This run uses the IHP SG13G2 PDK with a modified .lib file. The gates' delay, capacitance and power values were changed, so the results differ from those of the original IHP SG13G2. The other PDK files (.lef, .gds, wire RC) are unchanged.

$ cat config.mk
export PLATFORM = ihp-sg13g2
export DESIGN_NAME = axis_to_nseg_packer
export DESIGN_NICKNAME = d
export VERILOG_FILES = /design/src/rtl/axis_to_nseg_packer.sv
export SDC_FILE = /design/constraint.sdc
export NUM_CORES = 1
export LEC_CHECK = 0
export ABC_AREA = 1
export BUFFER_PORTS_ARGS = -buffer_cell sg13g2_buf_2
export CAP_MARGIN = 30
export CELL_PAD_IN_SITES_DETAIL_PLACEMENT = 1
export CELL_PAD_IN_SITES_GLOBAL_PLACEMENT = 1
export CORE_MARGIN = 24
export CORE_UTILIZATION = 44
export CTS_CLUSTER_DIAMETER = 120
export DETAILED_ROUTE_END_ITERATION = 10
export HOLD_SLACK_MARGIN = 0.02
export LIB_FILES = /design/modified/sg13g2_stdcell_typ_1p20V_25C.lib
export PLACE_DENSITY_LB_ADDON = 0.1
export SYNTH_ARGS = -nofsm -noshare
export SYNTH_HDL_FRONTEND = slang
export SYNTH_SLANG_ARGS = --single-unit
$ cat constraint.sdc
create_clock -name aclk -period 2.7 [get_ports aclk]
set_clock_uncertainty 0.2 [all_clocks]
set_input_delay 0.54 -clock aclk [delete_from_list [all_inputs] [get_ports aclk]]
set_output_delay 0.54 -clock aclk [all_outputs]
set_load 0.01 [all_outputs]
$ cat src/rtl/axis_to_nseg_packer.sv
// AXI4-Stream to N-segment segmented-stream packer: one ingress beat becomes one egress word
// of NUM_SEG segments with per-segment ena/sop/eop/err/mty, buffered in a small egress FIFO.
module axis_to_nseg_packer #(
  parameter int NUM_SEG    = 2,
  parameter int SEG_DW     = 128,
  parameter int MTY_W      = 4,
  parameter int TID_WIDTH  = 6,
  parameter int EGR_TID_W  = 3,
  parameter int FIFO_DEPTH = 4,
  parameter int CNT_W      = 32
) (
  input  logic                              aclk,
  input  logic                              arstn,
  output logic                              axis_s_tready,
  input  logic                              axis_s_tvalid,
  input  logic [NUM_SEG*SEG_DW-1:0]         axis_s_tdata,
  input  logic [NUM_SEG*(SEG_DW/8)-1:0]     axis_s_tkeep,
  input  logic                              axis_s_tlast,
  input  logic [TID_WIDTH-1:0]              axis_s_tid,
  input  logic                              axiseg_ready,
  output logic                              axiseg_valid,
  output logic [EGR_TID_W-1:0]              axiseg_tid,
  output logic [NUM_SEG*SEG_DW-1:0]         axiseg_tdata,
  output logic [NUM_SEG-1:0]                axiseg_tuser_ena,
  output logic [NUM_SEG-1:0]                axiseg_tuser_sop,
  output logic [NUM_SEG-1:0]                axiseg_tuser_eop,
  output logic [NUM_SEG-1:0]                axiseg_tuser_err,
  output logic [NUM_SEG*MTY_W-1:0]          axiseg_tuser_mty,
  input  logic                              err_clr,
  output logic                              err_alignment,
  output logic [CNT_W-1:0]                  pkt_cnt
);

  localparam int SEG_BY = SEG_DW / 8;
  localparam int DW     = NUM_SEG * SEG_DW;
  localparam int KW     = NUM_SEG * SEG_BY;
  localparam int PTR_W  = (FIFO_DEPTH > 1) ? $clog2(FIFO_DEPTH) : 1;
  localparam logic [PTR_W:0] DEPTH_C = (PTR_W + 1)'(FIFO_DEPTH);

  localparam logic [0:0] ST_SOP_WAIT = 1'b0;
  localparam logic [0:0] ST_IN_PKT   = 1'b1;

  function automatic logic [MTY_W-1:0] empty_bytes(input logic [SEG_BY-1:0] keep);
    int ones;
    ones = 0;
    for (int i = 0; i < SEG_BY; i++) ones += int'(keep[i]);
    return MTY_W'(SEG_BY - ones);
  endfunction

  logic [0:0]           state_q, state_d;
  logic [TID_WIDTH-1:0] tid_q, tid_d;
  logic [PTR_W-1:0]     wr_ptr_q, wr_ptr_d, rd_ptr_q, rd_ptr_d;
  logic [PTR_W:0]       count_q, count_d;
  logic                 err_q, err_d;
  logic [CNT_W-1:0]     pkt_cnt_q, pkt_cnt_d;
  logic                 rdy_en_q, rdy_en_d;

  logic [DW-1:0]            mem_data [FIFO_DEPTH];
  logic [NUM_SEG-1:0]       mem_ena  [FIFO_DEPTH];
  logic [NUM_SEG-1:0]       mem_sop  [FIFO_DEPTH];
  logic [NUM_SEG-1:0]       mem_eop  [FIFO_DEPTH];
  logic [NUM_SEG-1:0]       mem_err  [FIFO_DEPTH];
  logic [NUM_SEG*MTY_W-1:0] mem_mty  [FIFO_DEPTH];
  logic [EGR_TID_W-1:0]     mem_tid  [FIFO_DEPTH];

  logic [NUM_SEG-1:0]       b_ena, b_sop, b_eop, b_err, lo_mask, hi_mask;
  logic [NUM_SEG*MTY_W-1:0] b_mty;
  logic [EGR_TID_W-1:0]     b_tid;
  logic                     keep_zero, keep_full, keep_gap, beat_err;
  logic                     push, pop, fifo_valid;
  int                       eop_ones;

  assign fifo_valid    = (count_q != '0);
  assign axis_s_tready = rdy_en_q && (count_q < DEPTH_C);
  assign push          = axis_s_tvalid && axis_s_tready;
  assign pop           = fifo_valid && axiseg_ready;

  // Per-beat segment flags; a gap anywhere in keep (a 1 above a 0) counts as misalignment.
  always_comb begin
    b_ena     = '0;
    b_sop     = '0;
    b_eop     = '0;
    b_err     = '0;
    b_mty     = '0;
    lo_mask   = '0;
    hi_mask   = '0;
    keep_gap  = 1'b0;
    keep_zero = ~|axis_s_tkeep;
    keep_full = &axis_s_tkeep;
    for (int k = 0; k < NUM_SEG; k++) b_ena[k] = |axis_s_tkeep[k*SEG_BY +: SEG_BY];
    for (int i = 1; i < KW; i++)
      if (axis_s_tkeep[i] && !axis_s_tkeep[i-1]) keep_gap = 1'b1;
    for (int k = 0; k < NUM_SEG; k++)
      if (b_ena[k]) begin
        hi_mask    = '0;
        hi_mask[k] = 1'b1;
      end
    for (int k = NUM_SEG - 1; k >= 0; k--)
      if (b_ena[k]) begin
        lo_mask    = '0;
        lo_mask[k] = 1'b1;
      end
    beat_err = (!axis_s_tlast && !keep_full) || keep_gap ||
               ((state_q == ST_IN_PKT) && (axis_s_tid != tid_q)) ||
               (axis_s_tlast && keep_zero);
    if (axis_s_tlast && keep_zero) begin
      // An empty end-of-packet beat still has to close the packet, so it is forced onto segment 0.
      b_ena = NUM_SEG'(1);
      b_eop = NUM_SEG'(1);
      b_err = NUM_SEG'(1);
      if (state_q == ST_SOP_WAIT) b_sop = NUM_SEG'(1);
      b_mty[MTY_W-1:0] = MTY_W'(SEG_BY - 1);
    end else begin
      if (state_q == ST_SOP_WAIT) b_sop = lo_mask;
      if (axis_s_tlast) b_eop = hi_mask;
      if (beat_err) b_err = hi_mask;
      for (int k = 0; k < NUM_SEG; k++)
        if (axis_s_tlast && hi_mask[k])
          b_mty[k*MTY_W +: MTY_W] = empty_bytes(axis_s_tkeep[k*SEG_BY +: SEG_BY]);
    end
  end

  assign b_tid = (state_q == ST_SOP_WAIT) ? axis_s_tid[EGR_TID_W-1:0] : tid_q[EGR_TID_W-1:0];

  always_comb begin
    eop_ones = 0;
    for (int k = 0; k < NUM_SEG; k++) eop_ones += int'(mem_eop[rd_ptr_q][k]);
  end

  always_comb begin
    state_d   = state_q;
    tid_d     = tid_q;
    wr_ptr_d  = wr_ptr_q;
    rd_ptr_d  = rd_ptr_q;
    count_d   = count_q;
    err_d     = err_q;
    pkt_cnt_d = pkt_cnt_q;
    rdy_en_d  = 1'b1;
    if (push) begin
      wr_ptr_d = wr_ptr_q + PTR_W'(1);
      state_d  = axis_s_tlast ? ST_SOP_WAIT : ST_IN_PKT;
      if (state_q == ST_SOP_WAIT) tid_d = axis_s_tid;
    end
    if (pop) begin
      rd_ptr_d  = rd_ptr_q + PTR_W'(1);
      pkt_cnt_d = pkt_cnt_q + CNT_W'(eop_ones);
    end
    case ({push, pop})
      2'b10:   count_d = count_q + (PTR_W + 1)'(1);
      2'b01:   count_d = count_q - (PTR_W + 1)'(1);
      default: count_d = count_q;
    endcase
    if (push && beat_err) err_d = 1'b1;
    else if (err_clr)     err_d = 1'b0;
  end

  always_ff @(posedge aclk or negedge arstn) begin
    if (!arstn) begin
      state_q   <= ST_SOP_WAIT;
      tid_q     <= '0;
      wr_ptr_q  <= '0;
      rd_ptr_q  <= '0;
      count_q   <= '0;
      err_q     <= 1'b0;
      pkt_cnt_q <= '0;
      rdy_en_q  <= 1'b0;
    end else begin
      state_q   <= state_d;
      tid_q     <= tid_d;
      wr_ptr_q  <= wr_ptr_d;
      rd_ptr_q  <= rd_ptr_d;
      count_q   <= count_d;
      err_q     <= err_d;
      pkt_cnt_q <= pkt_cnt_d;
      rdy_en_q  <= rdy_en_d;
    end
  end

  // Storage needs no reset: entries are only visible through a non-empty count.
  always_ff @(posedge aclk) begin
    if (push) begin
      mem_data[wr_ptr_q] <= axis_s_tdata;
      mem_ena[wr_ptr_q]  <= b_ena;
      mem_sop[wr_ptr_q]  <= b_sop;
      mem_eop[wr_ptr_q]  <= b_eop;
      mem_err[wr_ptr_q]  <= b_err;
      mem_mty[wr_ptr_q]  <= b_mty;
      mem_tid[wr_ptr_q]  <= b_tid;
    end
  end

  assign axiseg_valid     = fifo_valid;
  assign axiseg_tdata     = fifo_valid ? mem_data[rd_ptr_q] : '0;
  assign axiseg_tuser_ena = fifo_valid ? mem_ena[rd_ptr_q]  : '0;
  assign axiseg_tuser_sop = fifo_valid ? mem_sop[rd_ptr_q]  : '0;
  assign axiseg_tuser_eop = fifo_valid ? mem_eop[rd_ptr_q]  : '0;
  assign axiseg_tuser_err = fifo_valid ? mem_err[rd_ptr_q]  : '0;
  assign axiseg_tuser_mty = fifo_valid ? mem_mty[rd_ptr_q]  : '0;
  assign axiseg_tid       = fifo_valid ? mem_tid[rd_ptr_q]  : '0;
  assign err_alignment    = err_q;
  assign pkt_cnt          = pkt_cnt_q;

endmodule

$ cat ihp-sg13g2_excerpts/config.mk
# Some lines of ihp-sg13g2/config.mk
# The design's config.mk overrides what is set with ?=.
export DONT_USE_CELLS += \
sg13g2_lgcp_1 \
sg13g2_sighold \
sg13g2_slgcp_1 \
sg13g2_dfrbp_2
export CORE_MARGIN ?= 17.5
export PLACE_DENSITY ?= 0.65
export MIN_ROUTING_LAYER    ?= Metal2
export MAX_ROUTING_LAYER    ?= Metal5
$ cat ihp-sg13g2_excerpts/tech.lef
# Some lines of ihp-sg13g2/lef/sg13g2_tech.lef
LAYER Metal2
  TYPE ROUTING ;
  DIRECTION VERTICAL ;
  PITCH 0.48 ;
  WIDTH 0.20 ;
END Metal2
LAYER Metal3
  TYPE ROUTING ;
  DIRECTION HORIZONTAL ;
  PITCH 0.42 ;
  WIDTH 0.20 ;
END Metal3
LAYER Metal4
  TYPE ROUTING ;
  DIRECTION VERTICAL ;
  PITCH 0.48 ;
  WIDTH 0.20 ;
END Metal4
LAYER Metal5
  TYPE ROUTING ;
  DIRECTION HORIZONTAL ;
  PITCH 0.42 ;
  WIDTH 0.20 ;
END Metal5
# Some lines of ihp-sg13g2/lef/sg13g2_stdcell.lef
SITE CoreSite
  CLASS CORE ;
  SIZE 0.48 BY 3.78 ;
END CoreSite
$ cat ihp-sg13g2_excerpts/setRC.tcl
# Some lines of ihp-sg13g2/setRC.tcl
# kohm/um and pF/um, for estimates until the routed wires are extracted.
set_layer_rc -layer Metal2 -resistance 2.53519E-03 -capacitance 1.69121E-04
set_layer_rc -layer Metal3 -resistance 1.54329E-03 -capacitance 1.82832E-04
set_layer_rc -layer Metal4 -resistance 6.31424E-04 -capacitance 1.66454E-04
set_layer_rc -layer Metal5 -resistance 6.84051E-04 -capacitance 8.57431E-05
set_wire_rc -signal -resistance 2.07259E-03 -capacitance 1.73072E-04
set_wire_rc -clock -resistance 2.48603E-03 -capacitance 1.44812E-04
$ cat ihp-sg13g2_excerpts/modified/cells.lib
/* modified .lib (not the original values) */
/* An excerpt, not the whole library; the values are the modified ones that the flow read. Cells:
   for some kinds of gate, the type with the most instances after synthesis of run 1. It also covers
   part of the worst setup path after layout of run 1. Some of that path's arcs have their delay
   table, with only the index points near the path's slews and loads. Where several tables fit an
   arc's edges, the slowest sets its delay; tables that set no delay on this path are left out. The
   other tables are samples, cut to their first index points. Other cells, attributes and tables are
   omitted. */
/* /design/modified/sg13g2_stdcell_typ_1p20V_25C.lib (modified) */
library (sg13g2_stdcell_typ_1p20V_25C) {
  delay_model : table_lookup;
  capacitive_load_unit (1,pf);
  leakage_power_unit : "1pW";
  time_unit : "1ns";
  voltage_unit : "1V";
  nom_voltage : 1.2;
  power_lut_template (POWER_7x7ds1) {
    variable_1 : input_transition_time;
    variable_2 : total_output_net_capacitance;
  }
  lu_table_template (TIMING_DELAY_7x7ds1) {
    variable_1 : input_net_transition;
    variable_2 : total_output_net_capacitance;
  }
  power_lut_template (passive_POWER_7x1ds1) {
    variable_1 : input_transition_time;
  }
  cell (sg13g2_a21oi_1) {
    area : 9.072;
    cell_leakage_power : 172.86;
    pin (Y) {
      direction : "output";
      function : "!((A1*A2)+B1)";
      internal_power () {
        related_pin : "B1";
        rise_power (POWER_7x7ds1) {
          index_1 ("0.0186, 0.0966, 0.174");
          index_2 ("0.001, 0.0234");
          values ( \
            "0.00388041, 0.00465464", \
            "0.00377756, 0.00422402", \
            "0.00404402, 0.00409156" \
          );
        }
      }
    }
    pin (A1) {
      direction : "input";
      capacitance : 0.00415921;
      rise_capacitance : 0.00412057;
      fall_capacitance : 0.00419785;
    }
    pin (A2) {
      direction : "input";
      capacitance : 0.0042083;
      rise_capacitance : 0.00427223;
      fall_capacitance : 0.00414436;
    }
    pin (B1) {
      direction : "input";
      capacitance : 0.00397204;
      rise_capacitance : 0.00406934;
      fall_capacitance : 0.00387475;
    }
  }
  cell (sg13g2_a22oi_1) {
    area : 10.8486;
    pin (Y) {
      direction : "output";
      function : "!((A1*A2)+(B1*B2))";
      timing () {
        related_pin : "A2";
        timing_sense : negative_unate;
        timing_type : combinational;
        when : "(A1 * B1)";
        cell_rise (TIMING_DELAY_7x7ds1) {
          index_1 ("0.0186, 0.0966");
          index_2 ("0.001, 0.0234");
          values ( \
            "0.0515688, 0.161423", \
            "0.0768072, 0.189799" \
          );
        }
      }
    }
    pin (A1) {
      direction : "input";
      capacitance : 0.00428298;
      rise_capacitance : 0.00425119;
      fall_capacitance : 0.00431478;
    }
    pin (A2) {
      direction : "input";
      capacitance : 0.00427205;
      rise_capacitance : 0.00434294;
      fall_capacitance : 0.00420118;
    }
    pin (B1) {
      direction : "input";
      capacitance : 0.00419226;
      rise_capacitance : 0.00438157;
      fall_capacitance : 0.00400297;
    }
    pin (B2) {
      direction : "input";
      capacitance : 0.00416124;
      rise_capacitance : 0.00424873;
      fall_capacitance : 0.00407376;
    }
  }
  cell (sg13g2_and2_1) {
    area : 9.072;
    cell_leakage_power : 134.858;
    pin (X) {
      direction : "output";
      function : "(A*B)";
      timing () {
        related_pin : "A";
        timing_sense : positive_unate;
        timing_type : combinational;
        cell_rise (TIMING_DELAY_7x7ds1) {
          index_1 ("0.0186, 0.0966");
          index_2 ("0.001, 0.0234");
          values ( \
            "0.0497231, 0.101311", \
            "0.0738654, 0.126184" \
          );
        }
      }
    }
    pin (A) {
      direction : "input";
      capacitance : 0.00343246;
      rise_capacitance : 0.0034349;
      fall_capacitance : 0.00343;
    }
    pin (B) {
      direction : "input";
      capacitance : 0.00342376;
      rise_capacitance : 0.00349583;
      fall_capacitance : 0.0033517;
    }
  }
  cell (sg13g2_buf_1) {
    area : 7.2576;
    cell_leakage_power : 159.96;
    pin (X) {
      direction : "output";
      function : "A";
    }
    pin (A) {
      direction : "input";
      capacitance : 0.002535;
      rise_capacitance : 0.00256786;
      fall_capacitance : 0.00250214;
    }
  }
  cell (sg13g2_buf_2) {
    area : 9.072;
    pin (X) {
      direction : "output";
      function : "A";
      timing () {
        related_pin : "A";
        timing_sense : positive_unate;
        timing_type : combinational;
        cell_rise (TIMING_DELAY_7x7ds1) {
          index_1 ("0.0186, 0.0966");
          index_2 ("0.001, 0.0468");
          values ( \
            "0.0599931, 0.135036", \
            "0.100054, 0.176254" \
          );
        }
      }
    }
    pin (A) {
      direction : "input";
      capacitance : 0.00293357;
      rise_capacitance : 0.00298256;
      fall_capacitance : 0.00288458;
    }
  }
  cell (sg13g2_dfrbpq_1) {
    area : 48.9888;
    cell_leakage_power : 939.349;
    pin (Q) {
      direction : "output";
      function : "IQ";
    }
    pin (CLK) {
      direction : "input";
      capacitance : 0.00379446;
      rise_capacitance : 0.00406801;
      fall_capacitance : 0.00347532;
      internal_power () {
        rise_power (passive_POWER_7x1ds1) {
          index_1 ("0.0186, 0.0966, 0.174");
          values ( \
            "0.0114887, 0.0110869, 0.0111144" \
          );
        }
      }
    }
    pin (D) {
      direction : "input";
      capacitance : 0.00194488;
      rise_capacitance : 0.00193106;
      fall_capacitance : 0.00195872;
    }
    pin (RESET_B) {
      direction : "input";
      capacitance : 0.00696872;
      rise_capacitance : 0.00698233;
      fall_capacitance : 0.00695738;
    }
    ff (IQ,IQN) {
      clear : "RESET_B'";
      clocked_on : "CLK";
      next_state : "D";
    }
  }
  cell (sg13g2_dfrbpq_2) {
    area : 50.8032;
    pin (Q) {
      direction : "output";
      function : "IQ";
      timing () {
        related_pin : "CLK";
        timing_sense : non_unate;
        timing_type : rising_edge;
        cell_rise (TIMING_DELAY_7x7ds1) {
          index_1 ("0.0186, 0.0966, 0.174");
          index_2 ("0.001, 0.0468");
          values ( \
            "0.207674, 0.296664", \
            "0.254235, 0.343213", \
            "0.286087, 0.375045" \
          );
        }
      }
    }
    pin (CLK) {
      direction : "input";
      capacitance : 0.00380731;
      rise_capacitance : 0.00408133;
      fall_capacitance : 0.00348762;
    }
    pin (D) {
      direction : "input";
      capacitance : 0.00194989;
      rise_capacitance : 0.00193626;
      fall_capacitance : 0.00196354;
    }
    pin (RESET_B) {
      direction : "input";
      capacitance : 0.00702909;
      rise_capacitance : 0.00704328;
      fall_capacitance : 0.00701726;
    }
    ff (IQ,IQN) {
      clear : "RESET_B'";
      clocked_on : "CLK";
      next_state : "D";
    }
  }
  cell (sg13g2_inv_1) {
    area : 5.4432;
    cell_leakage_power : 61.7431;
    pin (Y) {
      direction : "output";
      function : "!(A)";
      timing () {
        related_pin : "A";
        timing_sense : negative_unate;
        timing_type : combinational;
        cell_fall (TIMING_DELAY_7x7ds1) {
          index_1 ("0.0186, 0.0966, 0.174");
          index_2 ("0.001, 0.0234");
          values ( \
            "0.0171001, 0.0620475", \
            "0.0341284, 0.101351", \
            "0.0433498, 0.13063" \
          );
        }
      }
    }
    pin (A) {
      direction : "input";
      capacitance : 0.00341227;
      rise_capacitance : 0.00347385;
      fall_capacitance : 0.00335069;
    }
  }
  cell (sg13g2_mux2_1) {
    area : 18.144;
    cell_leakage_power : 445.874;
    pin (X) {
      direction : "output";
      function : "(!S*A0)+(S*A1)";
      timing () {
        related_pin : "A0";
        timing_sense : positive_unate;
        timing_type : combinational;
        cell_rise (TIMING_DELAY_7x7ds1) {
          index_1 ("0.0186, 0.0966");
          index_2 ("0.001, 0.0234, 0.039");
          values ( \
            "0.0598771, 0.1134, 0.147043", \
            "0.0867929, 0.140568, 0.174284" \
          );
        }
      }
    }
    pin (A0) {
      direction : "input";
      capacitance : 0.0035313;
      rise_capacitance : 0.00358522;
      fall_capacitance : 0.00347736;
    }
    pin (A1) {
      direction : "input";
      capacitance : 0.00366345;
      rise_capacitance : 0.00371716;
      fall_capacitance : 0.00360975;
    }
    pin (S) {
      direction : "input";
      capacitance : 0.00641389;
      rise_capacitance : 0.00647267;
      fall_capacitance : 0.00635512;
    }
  }
  cell (sg13g2_nand2_1) {
    area : 7.2576;
    cell_leakage_power : 151.117;
    pin (Y) {
      direction : "output";
      function : "!(A*B)";
    }
    pin (A) {
      direction : "input";
      capacitance : 0.00277049;
      rise_capacitance : 0.00281053;
      fall_capacitance : 0.00273045;
    }
    pin (B) {
      direction : "input";
      capacitance : 0.002859;
      rise_capacitance : 0.00297219;
      fall_capacitance : 0.00274579;
    }
  }
  cell (sg13g2_nand2_2) {
    area : 10.8864;
    pin (Y) {
      direction : "output";
      function : "!(A*B)";
      timing () {
        related_pin : "B";
        timing_sense : negative_unate;
        timing_type : combinational;
        cell_fall (TIMING_DELAY_7x7ds1) {
          index_1 ("0.0966, 0.174");
          index_2 ("0.001, 0.0468, 0.078");
          values ( \
            "0.0699737, 0.207587, 0.28958", \
            "0.0862861, 0.246078, 0.331786" \
          );
        }
      }
    }
    pin (A) {
      direction : "input";
      capacitance : 0.00536796;
      rise_capacitance : 0.00545685;
      fall_capacitance : 0.00527907;
    }
    pin (B) {
      direction : "input";
      capacitance : 0.0054846;
      rise_capacitance : 0.00571422;
      fall_capacitance : 0.00525499;
    }
  }
  cell (sg13g2_nor2_1) {
    area : 7.2576;
    cell_leakage_power : 138.482;
    pin (Y) {
      direction : "output";
      function : "!(A+B)";
      internal_power () {
        related_pin : "B";
        rise_power (POWER_7x7ds1) {
          index_1 ("0.0186, 0.0966");
          index_2 ("0.001, 0.0234");
          values ( \
            "0.00221144, 0.00262507", \
            "0.00212886, 0.0023743" \
          );
        }
      }
    }
    pin (A) {
      direction : "input";
      capacitance : 0.0040441;
      rise_capacitance : 0.0040062;
      fall_capacitance : 0.00408201;
    }
    pin (B) {
      direction : "input";
      capacitance : 0.00388235;
      rise_capacitance : 0.00398038;
      fall_capacitance : 0.0037843;
    }
  }
  cell (sg13g2_nor4_2) {
    area : 21.7728;
    pin (Y) {
      direction : "output";
      function : "!(A+B+C+D)";
      timing () {
        related_pin : "C";
        timing_sense : negative_unate;
        timing_type : combinational;
        cell_rise (TIMING_DELAY_7x7ds1) {
          index_1 ("0.0186, 0.0966, 0.174");
          index_2 ("0.001, 0.0468");
          values ( \
            "0.0667874, 0.267549", \
            "0.0840705, 0.286619", \
            "0.0956884, 0.304349" \
          );
        }
      }
    }
    pin (A) {
      direction : "input";
      capacitance : 0.00765931;
      rise_capacitance : 0.00757083;
      fall_capacitance : 0.00774778;
    }
    pin (B) {
      direction : "input";
      capacitance : 0.00760382;
      rise_capacitance : 0.00758075;
      fall_capacitance : 0.00762689;
    }
    pin (C) {
      direction : "input";
      capacitance : 0.00754384;
      rise_capacitance : 0.0075812;
      fall_capacitance : 0.00750648;
    }
    pin (D) {
      direction : "input";
      capacitance : 0.00736018;
      rise_capacitance : 0.00760584;
      fall_capacitance : 0.00711452;
    }
  }
  cell (sg13g2_o21ai_1) {
    area : 9.072;
    cell_leakage_power : 214.022;
    pin (Y) {
      direction : "output";
      function : "!((A1+A2)*B1)";
      timing () {
        related_pin : "A1";
        timing_sense : negative_unate;
        timing_type : combinational;
        cell_rise (TIMING_DELAY_7x7ds1) {
          index_1 ("0.0186, 0.0966");
          index_2 ("0.001, 0.0234");
          values ( \
            "0.0721888, 0.241517", \
            "0.102976, 0.276515" \
          );
        }
      }
    }
    pin (A1) {
      direction : "input";
      capacitance : 0.00343898;
      rise_capacitance : 0.00353346;
      fall_capacitance : 0.0033445;
    }
    pin (A2) {
      direction : "input";
      capacitance : 0.00340741;
      rise_capacitance : 0.00359809;
      fall_capacitance : 0.00321673;
    }
    pin (B1) {
      direction : "input";
      capacitance : 0.00327382;
      rise_capacitance : 0.00336561;
      fall_capacitance : 0.00318203;
    }
  }
  cell (sg13g2_tiehi) {
    area : 7.2576;
    cell_leakage_power : 70.26;
    pin (L_HI) {
      direction : "output";
      function : "1";
    }
  }
  cell (sg13g2_xnor2_1) {
    area : 14.5152;
    cell_leakage_power : 190.872;
    pin (Y) {
      direction : "output";
      function : "!(A^B)";
      timing () {
        related_pin : "B";
        timing_sense : positive_unate;
        timing_type : combinational;
        when : "A";
        cell_rise (TIMING_DELAY_7x7ds1) {
          index_1 ("0.0186, 0.0966");
          index_2 ("0.001, 0.0234");
          values ( \
            "0.0864513, 0.171318", \
            "0.12742, 0.214201" \
          );
        }
      }
    }
    pin (A) {
      direction : "input";
      capacitance : 0.00517205;
      rise_capacitance : 0.00520258;
      fall_capacitance : 0.00514151;
    }
    pin (B) {
      direction : "input";
      capacitance : 0.00468125;
      rise_capacitance : 0.00470084;
      fall_capacitance : 0.00466165;
    }
  }
}
Results with the modified .lib:
; ---- Cells and area after synthesis of run 1, for the excerpt's cell types
[synth_cell_usage]
columns = cell_type, n, area_um2
row1 = nor2_1, 1829, 13274.2
row2 = a21oi_1, 1655, 15014.2
row3 = dfrbpq_1, 1148, 56239.1
row4 = inv_1, 675, 3674.2
row5 = o21ai_1, 531, 4817.2
row6 = buf_1, 475, 3447.4
row7 = nand2_1, 38, 275.8
row8 = xnor2_1, 35, 508.0
row9 = mux2_1, 14, 254.0
row10 = a22oi_1, 12, 130.2
row11 = nand2_2, 11, 119.8
row12 = and2_1, 11, 99.8
row13 = buf_2, 5, 45.4
row14 = nor4_2, 3, 65.3
row15 = tiehi, 1, 7.3
row16 = other types (19), 181, 2070.2
row17 = total, 6624, 100041.9

; ---- Cell delays on the worst setup path of the routed design of run 1
; With extracted wires. A load is pins plus wire; the timer also models wire resistance, so a delay can differ from the table's value at that load.
[layout_launch]
path_type = reg-to-reg
launch_clock_arrival_ns = 0.4671
[layout_arcs]
columns = cell_type, arc, edges, wire_delay_in_ns, input_transition_ns, load_cap_pF, arc_delay_ns
row1 = dfrbpq_2, CLK -> Q, rise -> rise, 0.0000, 0.0288, 0.0121, 0.2352
row2 = buf_8, A -> X, rise -> rise, 0.0002, 0.0476, 0.0764, 0.1050
row3 = buf_2, A -> X, rise -> rise, 0.0014, 0.0541, 0.0109, 0.0945
row4 = buf_8, A -> X, rise -> rise, 0.0001, 0.0367, 0.0269, 0.0800
row5 = a21oi_1, A1 -> Y, rise -> fall, 0.0001, 0.0289, 0.0060, 0.0546
row6 = a22oi_1, A2 -> Y, fall -> rise, 0.0001, 0.0487, 0.0113, 0.1121
row7 = buf_8, A -> X, rise -> rise, 0.0001, 0.1093, 0.0335, 0.1180
row8 = a21oi_2, A2 -> Y, rise -> fall, 0.0016, 0.0354, 0.0098, 0.0552
row9 = nor2_2, A -> Y, fall -> rise, 0.0001, 0.0444, 0.0423, 0.1240
row10 = inv_2, A -> Y, rise -> fall, 0.0026, 0.1366, 0.0185, 0.0647
row11 = nor3_2, C -> Y, fall -> rise, 0.0002, 0.0467, 0.0107, 0.0723
row12 = nand2_2, A -> Y, rise -> fall, 0.0001, 0.0853, 0.0230, 0.1246
row13 = nor4_2, B -> Y, fall -> rise, 0.0004, 0.1062, 0.0073, 0.1253
row14 = nand3_1, A -> Y, rise -> fall, 0.0001, 0.0923, 0.0085, 0.1428
row15 = nor3_2, B -> Y, fall -> rise, 0.0000, 0.1212, 0.0150, 0.1159
row16 = nand2_2, A -> Y, rise -> fall, 0.0002, 0.1007, 0.0134, 0.1006
row17 = nor4_2, C -> Y, fall -> rise, 0.0001, 0.0763, 0.0201, 0.1638
row18 = nand2_2, B -> Y, rise -> fall, 0.0002, 0.1620, 0.0237, 0.1608
row19 = nor2_2, A -> Y, fall -> rise, 0.0004, 0.1154, 0.0146, 0.0819
row20 = xnor2_1, B -> Y, rise -> rise, 0.0001, 0.0615, 0.0041, 0.1208
row21 = inv_1, A -> Y, rise -> fall, 0.0000, 0.0880, 0.0023, 0.0360
[layout_capture]
arrival_ns = 2.7635
t_required_ns = 2.8304
path_slack_ns = 0.0669

Results with the modified .lib:
==> results.ini, run 1 <==
[outcome]
run_status = complete, but fails checks
violations = fanout limit

[yosys]
yosysUniqueCellTypes = 34
yosys_warnings = 1
synth_top_flop_cell = dfrbpq_1
yosysSeqAreaShare_pct = 56.22
synth_seq_cells = 1148
synth_area_per_cell_um2 = 15.10
mappedNetlistArea_um2 = 100000
syn_inst = 6624

[grt]
grt_pass1_vias = 54060
grt_max_degree = 17
grt_util_metal4_pct = 0.2316
grtUsagemetal2_pct = 29.63
grt_pass1_wl_um = 394800
antenna_found_initial = 1
grt_use_total_pct = 12.03
overflow = 0
grt-busiest-layer = Metal2
use_metal3_pct = 19.23

[route]
viasPerCell = 5.462
drt-initial-drc-count = 2203
drt-wirelength-per-cell_um = 28.61
wl_um = 263500
ant_nets = 0
dr_total_vias = 50320
dr.pass1.iters = 5
drc = 0

[critical_path]
crit_arrival_ps = 2760
slowest_delay_ps = 240
path_class = reg2reg
end_kind = flop
required_ps = 2830
path_max_fanout = 5
critical_path.startpoint_type = flop
slowest_stage = dfrbpq_2
crit_chain = buf_8 -> buf_2 -> buf_8 -> a21oi_1 -> a22oi_1 -> buf_8 -> a21oi_2 -> nor2_2 -> inv_2 -> nor3_2 -> nand2_2 -> nor4_2 -> nand3_1 -> nor3_2 -> nand2_2 -> nor4_2 -> nand2_2 -> nor2_2 -> xnor2_1 -> inv_1

[hold_path]
min_path_type = in2reg

[final_layout]
area_delta_synth_final_pct = 33.54
antenna_cells = 0
fin_nets = 9498
nFillCells = 15040
final_area_um2 = 133600
drive_gt1_share_pct = 14.61
final-instance-count-excl-fill = 9213
post-route-util_pct = 59.32

[clocking]
insertion_delay_ps = 470
numCtsBuffers = 193
clockBufferDepth = 4
clock-root-buffer = buf_16
cts_tree = done
cts_max_level = 5
clkSlewWorstSetupHoldPaths_ps = 30
clock-sinks = 1148

[place]
io_buffer_count = 609
place_hpwl_um = 203800
finalWeightedCongestion = 0.5547
detailed_place.area_um2 = 117300
dp.cells = 8727

[sta]
slew-limit-headroom_pct = 85.27
holdWs_ps = 108.1
setup_viol = 0
fin_crit_sh_pct = 97.52
drv_fanout = 1
fmax_mhz = 379.8
hold_violations = 0
maxSlewViolCount = 0
tightestPinTransition_ps = 369.4
rsz0062_at_grt = true
post-route-min-period_ps = 2633

[floorplanning]
fp.coreArea_um2 = 225200
die_h_um = 524.8
core.rowCount = 125
ios = 610
dieArea_um2 = 275400
taps = 0
start_util_pct = 44.42
fp.dieW_um = 524.8

[power]
vdd_drop_max_uv = 13260
p_leak_nw = 7614
power_density_nw_per_um2 = 715.8
finalPower_mw = 95.62

[run]
max_cap_violations = 0

-- cells in the final DEF (no fill, tap or decap) --
cell / n
buf_1: 499
dfrbpq_2: 2
nor4_2: 3
inv_8: 2
o21ai_1: 531
dfrbpq_1: 1146
inv_2: 6
buf_4: 130
mux2_1: 14
xor2_1: 8
and3_1: 2
nor3_2: 18
nand2_2: 14
nand4_1: 8
a21oi_2: 40
dlygate4sd3_1: 258
tiehi: 1101
nand3_1: 6
xnor2_1: 35
buf_2: 762
nor2b_2: 4
inv_1: 675
nor4_1: 11
buf_8: 115
nand2_1: 35
nand2b_1: 10
nor2b_1: 16
a21oi_1: 1619
a22oi_1: 12
nor3_1: 46
a221oi_1: 1
inv_4: 4
nor2_1: 1823
buf_16: 213
nor2_2: 33
and2_1: 11
-- cells in the mapped netlist, types with 12 or more instances --
master	n	area (um^2)
nand2_1	38	275.8
o21ai_1	531	4817
inv_1	675	3674
nor3_2	18	293.9
nor2b_1	16	145.2
nor2_2	27	293.9
nor2_1	1829	13270
buf_1	475	3447
mux2_1	14	254.0
dfrbpq_1	1148	56240
xnor2_1	35	508.0
nor3_1	46	417.3
a21oi_1	1655	15010
a22oi_1	12	130.2
-- cells by family (layout without fill, tap and decap cells) --
| logic type | after synthesis | count (layout) | synth area share (%) |
|---|---|---|---|
| muxes | 14 | 14 | 0.2539 |
| AOI/OAI and AO/OA | 2203 | 2203 | 20.03 |
| DFF | 1148 | 1148 | 56.22 |
| xor gates and xnor gates | 43 | 43 | 0.6239 |
| and+or+nand+nor | 2040 | 2040 | 15.41 |
| other | 1 | 1101 | 0.007255 |
| buffers and inverters | 1175 | 2664 | 7.467 |
-- layer usage --
metal / wire length (um) / part of all wire, %
Metal2: 143800 / 55
Metal4: 4327 / 1.6
Metal3: 115400 / 44
Metal5: 29 / 0.011
-- where the power goes --
group          switching, mW  internal, mW
Sequential              2.78          34.9
Clock                   6.50          19.2
Combinational           16.7          15.6
Total                   25.9          69.7
-- sequential cells by signal, indices dropped and copies added (netlist names), 3 cells and up --
signal	count
count_q	3
mem_data	1024
mem_ena	8
mem_eop	8
mem_err	8
mem_mty	32
mem_sop	8
mem_tid	12
pkt_cnt	32
tid_q	6
-- layout make-up --
cell class,instances,area [um^2],share of cell area (%)
Clock buffer,209,9480,7.096
Clock inverter,1,10.89,0.008149
Inverter,686,3787,2.834
Multi-Input combinational cell,4300,36550,27.36
Sequential cell,1148,56240,42.10
Tie cell,1101,7991,5.981
Timing Repair Buffer,1768,19530,14.62
-- final timing paths --
check,from,endpoint,slack (ps),depth (start not counted)
setup / recovery,rd_ptr_q[0]$_DFFE_PN0P_,pkt_cnt[24]$_DFFE_PN0P_,70,20
hold / removal,axis_s_tid[1],tid_q[1]$_DFFE_PN0P_,110,3
setup reg to reg,rd_ptr_q[0]$_DFFE_PN0P_,pkt_cnt[24]$_DFFE_PN0P_,70,20
hold reg to reg,mem_tid[3][2]$_DFFE_PP_,mem_tid[3][2]$_DFFE_PP_,140,2
max in group asynchronous,arstn,pkt_cnt[26]$_DFFE_PN0P_,1450,3
min in group asynchronous,arstn,state_q$_DFFE_PN0P_,240,1
-- stage by stage --
step | setup WS [ps] | TNS [ps]
finish | 66.86 | 0
global route | -55.80 | -367.0
CTS | -50.38 | -328.5
detailed placement | -188.1 | -8106
global placement | -91.95 | -2038
floorplan | 209.9 | 0
-- what timing repair did --
action	4_1_cts	5_1_grt
gates resized for setup	379	151
hold buffers	258	0
setup endpoints to repair	275	250
hold endpoints to repair	709	0
setup buffers	5	13
pin swaps	13	33
-- critical path, delay by kind of cell, from the launching register on --
family	cells	cell delay (ps)
xor+xnor	1	120
buf+inv	6	500
flops	1	240
simple gates	10	1200
compound gates	3	220
No activity file was read; power rests on OpenSTA's default activity.
==> run 2: changes to the inputs <==
--- a/config.mk
+++ b/config.mk
@@ -11,12 +11,12 @@
 export CELL_PAD_IN_SITES_DETAIL_PLACEMENT = 1
 export CELL_PAD_IN_SITES_GLOBAL_PLACEMENT = 1
 export CORE_MARGIN = 24
-export CORE_UTILIZATION = 44
+export CORE_UTILIZATION = 42
 export CTS_CLUSTER_DIAMETER = 120
 export DETAILED_ROUTE_END_ITERATION = 10
 export HOLD_SLACK_MARGIN = 0.02
 export LIB_FILES = /design/modified/sg13g2_stdcell_typ_1p20V_25C.lib
-export PLACE_DENSITY_LB_ADDON = 0.1
+export PLACE_DENSITY = 0.83
 export SYNTH_ARGS = -nofsm -noshare
 export SYNTH_HDL_FRONTEND = slang
 export SYNTH_SLANG_ARGS = --single-unit
==> constraint.sdc (replaced) <==
create_clock -name aclk -period 2.2 [get_ports aclk]
set_clock_uncertainty 0.2 [all_clocks]
set_input_delay 0.44 -clock aclk [delete_from_list [all_inputs] [get_ports aclk]]
set_output_delay 0.44 -clock aclk [all_outputs]
set_load 0.01 [all_outputs]
Results with the modified .lib:
==> run 2 against run 1 <==
Effect of this change: the flow finishes with violations (fanout limit, setup timing); core utilization up 1.6 points; die area up 4.3%; register-to-register slack worse by 560 ps; global-route usage up 1.6 points; maximum frequency down 2.1%; final cell count up 2.5%; count of clock-buffer cells in the layout unchanged; critical path type unchanged; largest cell class unchanged; highest routed layer unchanged.
==> results.ini, run 2 (synthesized netlist as in run 1, its figures left out) <==
[floorplanning]
fp.dieW_um = 536.1  ; +2.1%
taps = 0  ; unchanged
die_h_um = 536.1  ; +2.1%
start_util_pct = 42.40  ; -2.0 points
dieArea_um2 = 287400  ; +4.3%
fp.coreArea_um2 = 236000  ; +4.8%
ios = 610  ; unchanged
core.rowCount = 128  ; +2.4%

[critical_path]
worstRegToRegCells = 19  ; -5.0%
end_kind = flop
required_ps = 2330  ; -500 ps
path_class = reg2reg
regToRegSetupSlack_ps = -490  ; -560 ps
path_max_fanout = 6  ; +1
r2r-start = rd_ptr_q[0]$_DFFE_PN0P_
crit_arrival_ps = 2820  ; +60 ps
r2r_end = pkt_cnt[26]$_DFFE_PN0P_
critical_path.startpoint_type = flop

[sta]
setup_slack_ps = -488.8  ; -555.7 ps
maxSlewViolCount = 0  ; unchanged
setup_viol = 343  ; +343
rsz0062_at_grt = true
tightestPinTransition_ps = 356.5  ; -12.86 ps
slew-limit-headroom_pct = 85.78  ; +0.51 points
fin_crit_sh_pct = 122.2  ; +25 points
fmax_mhz = 371.9  ; -2.1%
hold_violations = 0  ; unchanged
post-route-min-period_ps = 2689  ; +55.65 ps
drv_fanout = 1  ; unchanged
holdWs_ps = 136.3  ; +28.22 ps

[final_layout]
final_area_um2 = 143700  ; +7.6%
largest_register_ffs = 1024  ; unchanged
final_cell_mix = 1770 x nor2_1, 1436 x a21oi_1, 1143 x dfrbpq_1
regMostFlops = mem_data
post-route-util_pct = 60.91  ; +1.6 points
fin_nets = 9728  ; +2.4%
area_delta_synth_final_pct = 43.66
drive_gt1_share_pct = 19.18  ; +4.6 points
final_common_cell = nor2_1

[grt]
grt_max_degree = 17  ; unchanged
overflow = 0  ; unchanged
grt_pass1_wl_um = 463100  ; +17%
antenna_found_initial = 3  ; +2
grt_use_total_pct = 13.66  ; +1.6 points
grt_pass1_vias = 57460  ; +6.3%

[hold_path]
hold-path-endpoint = mem_data[2][29]$_DFFE_PP_
hold_path_depth = 2  ; -1
hold_start = mem_data[2][29]$_DFFE_PP_
min_path_type = reg2reg

[route]
drt-wirelength-per-cell_um = 37.18  ; +30%
ant_nets = 0  ; unchanged
route.metal3.wl_um = 132600  ; +15%
dr.pass1.iters = 5  ; unchanged
drt-initial-drc-count = 4772  ; +120%
dr_total_vias = 60000  ; +19%
drc = 0  ; unchanged
wl_um = 351200  ; +33%
drt-metal2-wl_um = 189900  ; +32%
viasPerCell = 6.352  ; +16%
wl_metal4_um = 27940  ; +550%

[clocking]
clockBufferDepth = 4  ; unchanged
cts_max_level = 5  ; unchanged
clock-sinks = 1148  ; unchanged
insertion_delay_ps = 490  ; +20 ps
clkSlewWorstSetupHoldPaths_ps = 30  ; about the same
numCtsBuffers = 193  ; unchanged
cts_tree = done
clock-root-buffer = buf_16

[place]
io_buffer_count = 609  ; unchanged
detailed_place.area_um2 = 119300  ; +1.7%
place_hpwl_um = 207900  ; +2.0%
finalWeightedCongestion = 0.5684  ; +2.5%

[power]
vdd_drop_max_uv = 16050  ; +21%
finalPower_mw = 134.1  ; +40%
p_leak_nw = 7921  ; +4.0%
power_density_nw_per_um2 = 933.3  ; +30%

[outcome]
run_status = complete, but fails checks
violations = fanout limit, setup timing

[run]
max_cap_violations = 0  ; unchanged

## run 2: changes by cell type in the layout (fill, tap and decap cells not counted), sizes merged
cell | previous run | this run
antennanp | 0 | 2
buf | 1719 | 1942
dlygate4sd3 | 258 | 265
## run 2: per-layer routing
metal	GRT usage, %	part of all wire (%)	up-vias
Metal1	-	-	26990
Metal2	35.98	54	29820
Metal3	19.38	38	3136
Metal5	0	0.21	-
Metal4	0.9484	8.0	54
## run 2: area by class of cell
| class | instances | area (um^2) |
|---|---|---|
| clock buffer | 209 | 9480 |
| clock inverter | 1 | 10.89 |
| fill | 15250 | 92240 |
| tie | 1101 | 7991 |
| sequential | 1148 | 56250 |
| timing repair buffer | 1998 | 28280 |
| multi-input combinational | 4300 | 37910 |
| inverter | 686 | 3799 |
| antenna | 2 | 10.89 |
## run 2: report_power, final
| group | switching [mW] | internal (mW) |
|---|---|---|
| Clock | 8.53 | 23.6 |
| Sequential | 4.24 | 42.8 |
| Combinational | 25.5 | 29.5 |
## run 2: stage by stage
stage	cells	setup slack (ps)	setup TNS (ps)
4_1_cts	9363	-338.1	-76770
2_1_floorplan	7724	-121.9	-5174
3_3_place_gp	8845	-327.1	-30010
5_1_grt	9445	-636.6	-131770
3_5_place_dp	8854	-473.2	-46350
6_report	9445	-488.8	-55490
## run 2: worst max-delay path: stages (launching register included)
cell and delay, ps:
dfrbpq_2 250, buf_8 110, buf_8 100, a21oi_1 70, a22oi_1 210, a21oi_2 100
nor2_2 100, inv_2 50, nor3_2 80, nand2_2 90, nor4_2 160, nand3_1 170
nor3_2 110, nand2_2 100, nor4_2 130, nand2_2 160, nor2_2 100, buf_1 130
a21oi_2 60, nor2_1 60
## run 2: worst max-delay path by stage
stage,from,slack (ps),to,cells after the start
final,rd_ptr_q[0]$_DFFE_PN0P_,-490,pkt_cnt[26]$_DFFE_PN0P_,19
after global routing,rd_ptr_q[0]$_DFFE_PN0P_,-640,pkt_cnt[26]$_DFFE_PN0P_,19
after CTS,rd_ptr_q[0]$_DFFE_PN0P_,-340,axiseg_tdata[60],11
after detailed placement,axis_s_tkeep[30],-470,mem_mty[2][4]$_DFFE_PP_,24
after global placement,axis_s_tkeep[29],-330,mem_mty[0][5]$_DFFE_PP_,24
after floorplan,axis_s_tkeep[14],-120,mem_sop[0][0]$_DFFE_PP_,16
## run 2: what timing repair did
| action | CTS | global route |
|---|---|---|
| cloned | 0 | 0 |
| pin swaps | 204 | 268 |
| resized for setup | 783 | 502 |
| setup buffers | 34 | 87 |
| setup endpoints to repair | 298 | 429 |
| hold endpoints to repair | 1046 | 0 |
| hold buffers | 265 | 0 |
==> run 3: changes to the inputs <==
--- a/config.mk
+++ b/config.mk
@@ -17,6 +17,8 @@
 export HOLD_SLACK_MARGIN = 0.02
 export LIB_FILES = /design/modified/sg13g2_stdcell_typ_1p20V_25C.lib
 export PLACE_DENSITY = 0.83
+export RECOVER_POWER = 100
+export SLEW_MARGIN = 0
 export SYNTH_ARGS = -nofsm -noshare
 export SYNTH_HDL_FRONTEND = slang
 export SYNTH_SLANG_ARGS = --single-unit
Results with the modified .lib:
==> run 3 against run 2 <==
Effect of this change: the run still ends with fanout limit, setup timing unresolved; sequential power hardly changed; combinational power barely moved; sequential share of layout area hardly changed; first-iteration DRC count grew 2.2%; critical endpoint unchanged; highest routed layer unchanged.
==> results.ini, run 3 (synthesized netlist as in run 1, its figures left out) <==
[outcome]
run_status = complete, but fails checks
violations = fanout limit, setup timing

[final_layout]
final_common_cell = nor2_1
regMostFlops = mem_data
area_delta_synth_final_pct = 43.62  ; about the same
fin_nets = 9728  ; unchanged
largest_register_ffs = 1024  ; unchanged
final_area_um2 = 143700  ; about the same
final-instance-count-excl-fill = 9445  ; unchanged
drive_gt1_share_pct = 19.09  ; -0.085 points
final_cell_mix = 1771 x nor2_1, 1436 x a21oi_1, 1144 x dfrbpq_1

[critical_path]
critical_path.startpoint_type = flop
slowest_stage = dfrbpq_2
slowest_delay_ps = 250  ; about the same
path_max_fanout = 6  ; unchanged
regToRegSetupSlack_ps = -480  ; about the same
crit_arrival_ps = 2820  ; about the same
cp_common_cell = nand2_2
path_class = reg2reg
required_ps = 2330  ; about the same
end_kind = flop
crit_chain = buf_8 -> buf_8 -> a21oi_1 -> a22oi_1 -> a21oi_2 -> nor2_2 -> inv_2 -> nor3_2 -> nand2_2 -> nor4_2 -> nand3_1 -> nor3_2 -> nand2_2 -> nor4_2 -> nand2_2 -> nor2_2 -> buf_1 -> a21oi_2 -> nor2_1

[floorplanning]
taps = 0  ; unchanged
fp.dieW_um = 536.1  ; unchanged
die_h_um = 536.1  ; unchanged
start_util_pct = 42.40  ; unchanged
core.rowCount = 128  ; unchanged
ios = 610  ; unchanged
dieArea_um2 = 287400  ; unchanged
fp.coreArea_um2 = 236000  ; unchanged

[clocking]
cts_tree = done
clkSlewWorstSetupHoldPaths_ps = 30  ; about the same
clock-root-buffer = buf_16
numCtsBuffers = 193  ; unchanged
clockBufferDepth = 4  ; unchanged
cts_max_level = 5  ; unchanged
insertion_delay_ps = 490  ; about the same
clock-sinks = 1148  ; unchanged

[power]
power_density_nw_per_um2 = 933.6  ; about the same
vdd_drop_max_uv = 16030  ; -0.12%
p_leak_nw = 7922  ; about the same

[route]
wl_um = 351400  ; about the same
drc = 0  ; unchanged
ant_nets = 0  ; unchanged
drt-initial-drc-count = 4878  ; +2.2%
dr_total_vias = 60040  ; +0.062%
dr.pass1.iters = 5  ; unchanged
drt-wirelength-per-cell_um = 37.20  ; about the same
viasPerCell = 6.356  ; about the same

[sta]
fmax_mhz = 372.5  ; +0.16%
rsz0062_at_grt = true
drv_fanout = 1  ; unchanged
setup_slack_ps = -484.6  ; +4.193 ps
slew-limit-headroom_pct = 85.82  ; about the same
maxSlewViolCount = 0  ; unchanged
setup_viol = 357  ; +4.1%
post-route-min-period_ps = 2685  ; -4.193 ps
hold_violations = 0  ; unchanged
tightestPinTransition_ps = 355.5  ; -1.040 ps
tns_ps = -57610  ; -2115 ps
fin_crit_sh_pct = 122.0  ; -0.19 points

[grt]
grt_use_total_pct = 13.66  ; unchanged
antenna_found_initial = 3  ; unchanged
grt_max_degree = 17  ; unchanged
grt_pass1_vias = 57460  ; unchanged
overflow = 0  ; unchanged
grt_pass1_wl_um = 463100  ; unchanged

[place]
place_hpwl_um = 207900  ; unchanged
dp.cells = 8854  ; unchanged
io_buffer_count = 609  ; unchanged
detailed_place.area_um2 = 119300  ; unchanged
place_ws_ps = -473.2  ; unchanged
finalWeightedCongestion = 0.5684  ; unchanged

[hold_path]
min_path_type = reg2reg

[run]
max_cap_violations = 0  ; unchanged

## run 3: layout make-up
class	count	area [um^2]
fillers	15260	92280
clock inverters	1	10.89
clock buffers	209	9480
repair buffers	1998	28250
diodes	2	10.89
tie cells	1101	7991
flip-flops and latches	1148	56250
inverters	686	3799
multi-input cells	4300	37900
## run 3: final timing paths
kind	start	to	cells after the start
setup reg to reg	rd_ptr_q[0]$_DFFE_PN0P_	pkt_cnt[26]$_DFFE_PN0P_	19
min in group asynchronous	arstn	pkt_cnt[24]$_DFFE_PN0P_	2
hold reg to reg	mem_data[2][18]$_DFFE_PP_	mem_data[2][18]$_DFFE_PP_	2
hold / removal	mem_data[2][18]$_DFFE_PP_	mem_data[2][18]$_DFFE_PP_	2
setup / recovery	rd_ptr_q[0]$_DFFE_PN0P_	pkt_cnt[26]$_DFFE_PN0P_	19
max in group asynchronous	arstn	count_q[0]$_DFFE_PN0P_	4
## run 3: power by group
group / switching (mW) / internal (mW)
Combinational: 25.5 / 29.5
Clock: 8.53 / 23.6
Sequential: 4.24 / 42.8
Total: 38.2 / 95.9
## run 3: what timing repair did
action / in CTS / in global routing
hold buffers: 265 / 0
endpoints found under the setup margin: 298 / 429
gates resized for setup: 783 / 502
pin swaps: 204 / 268
setup buffers: 34 / 87
endpoints found under the hold margin: 1046 / 0
## run 3: critical path: cells and delay by family (launching register included)
family                 cells  cell delay [ps]
AOI/OAI and AO/OA          4              430
DFF                        1              250
buffers and inverters      4              390
and+or+nand+nor           11             1260
## run 3: per-stage QoR
step / hold WS (ps) / total power, mW / util (%)
2_1_floorplan: 108.7 / 65.80 / -
3_3_place_gp: 121.7 / 80.92 / 50.52
3_5_place_dp: 126.3 / 82.55 / 50.55
4_1_cts: 41.60 / 123.0 / 58.73
5_1_grt: 108.6 / 138.3 / 60.89
6_report: 136.4 / 134.1 / 60.89
## run 3: per-layer routing
metal   share of wire (%)  routed length, um  GRT usage (%)
Metal2                 54             190000          35.98
Metal3                 38             133000          19.38
Metal4                7.9              27830         0.9484
Metal5               0.14                485              0
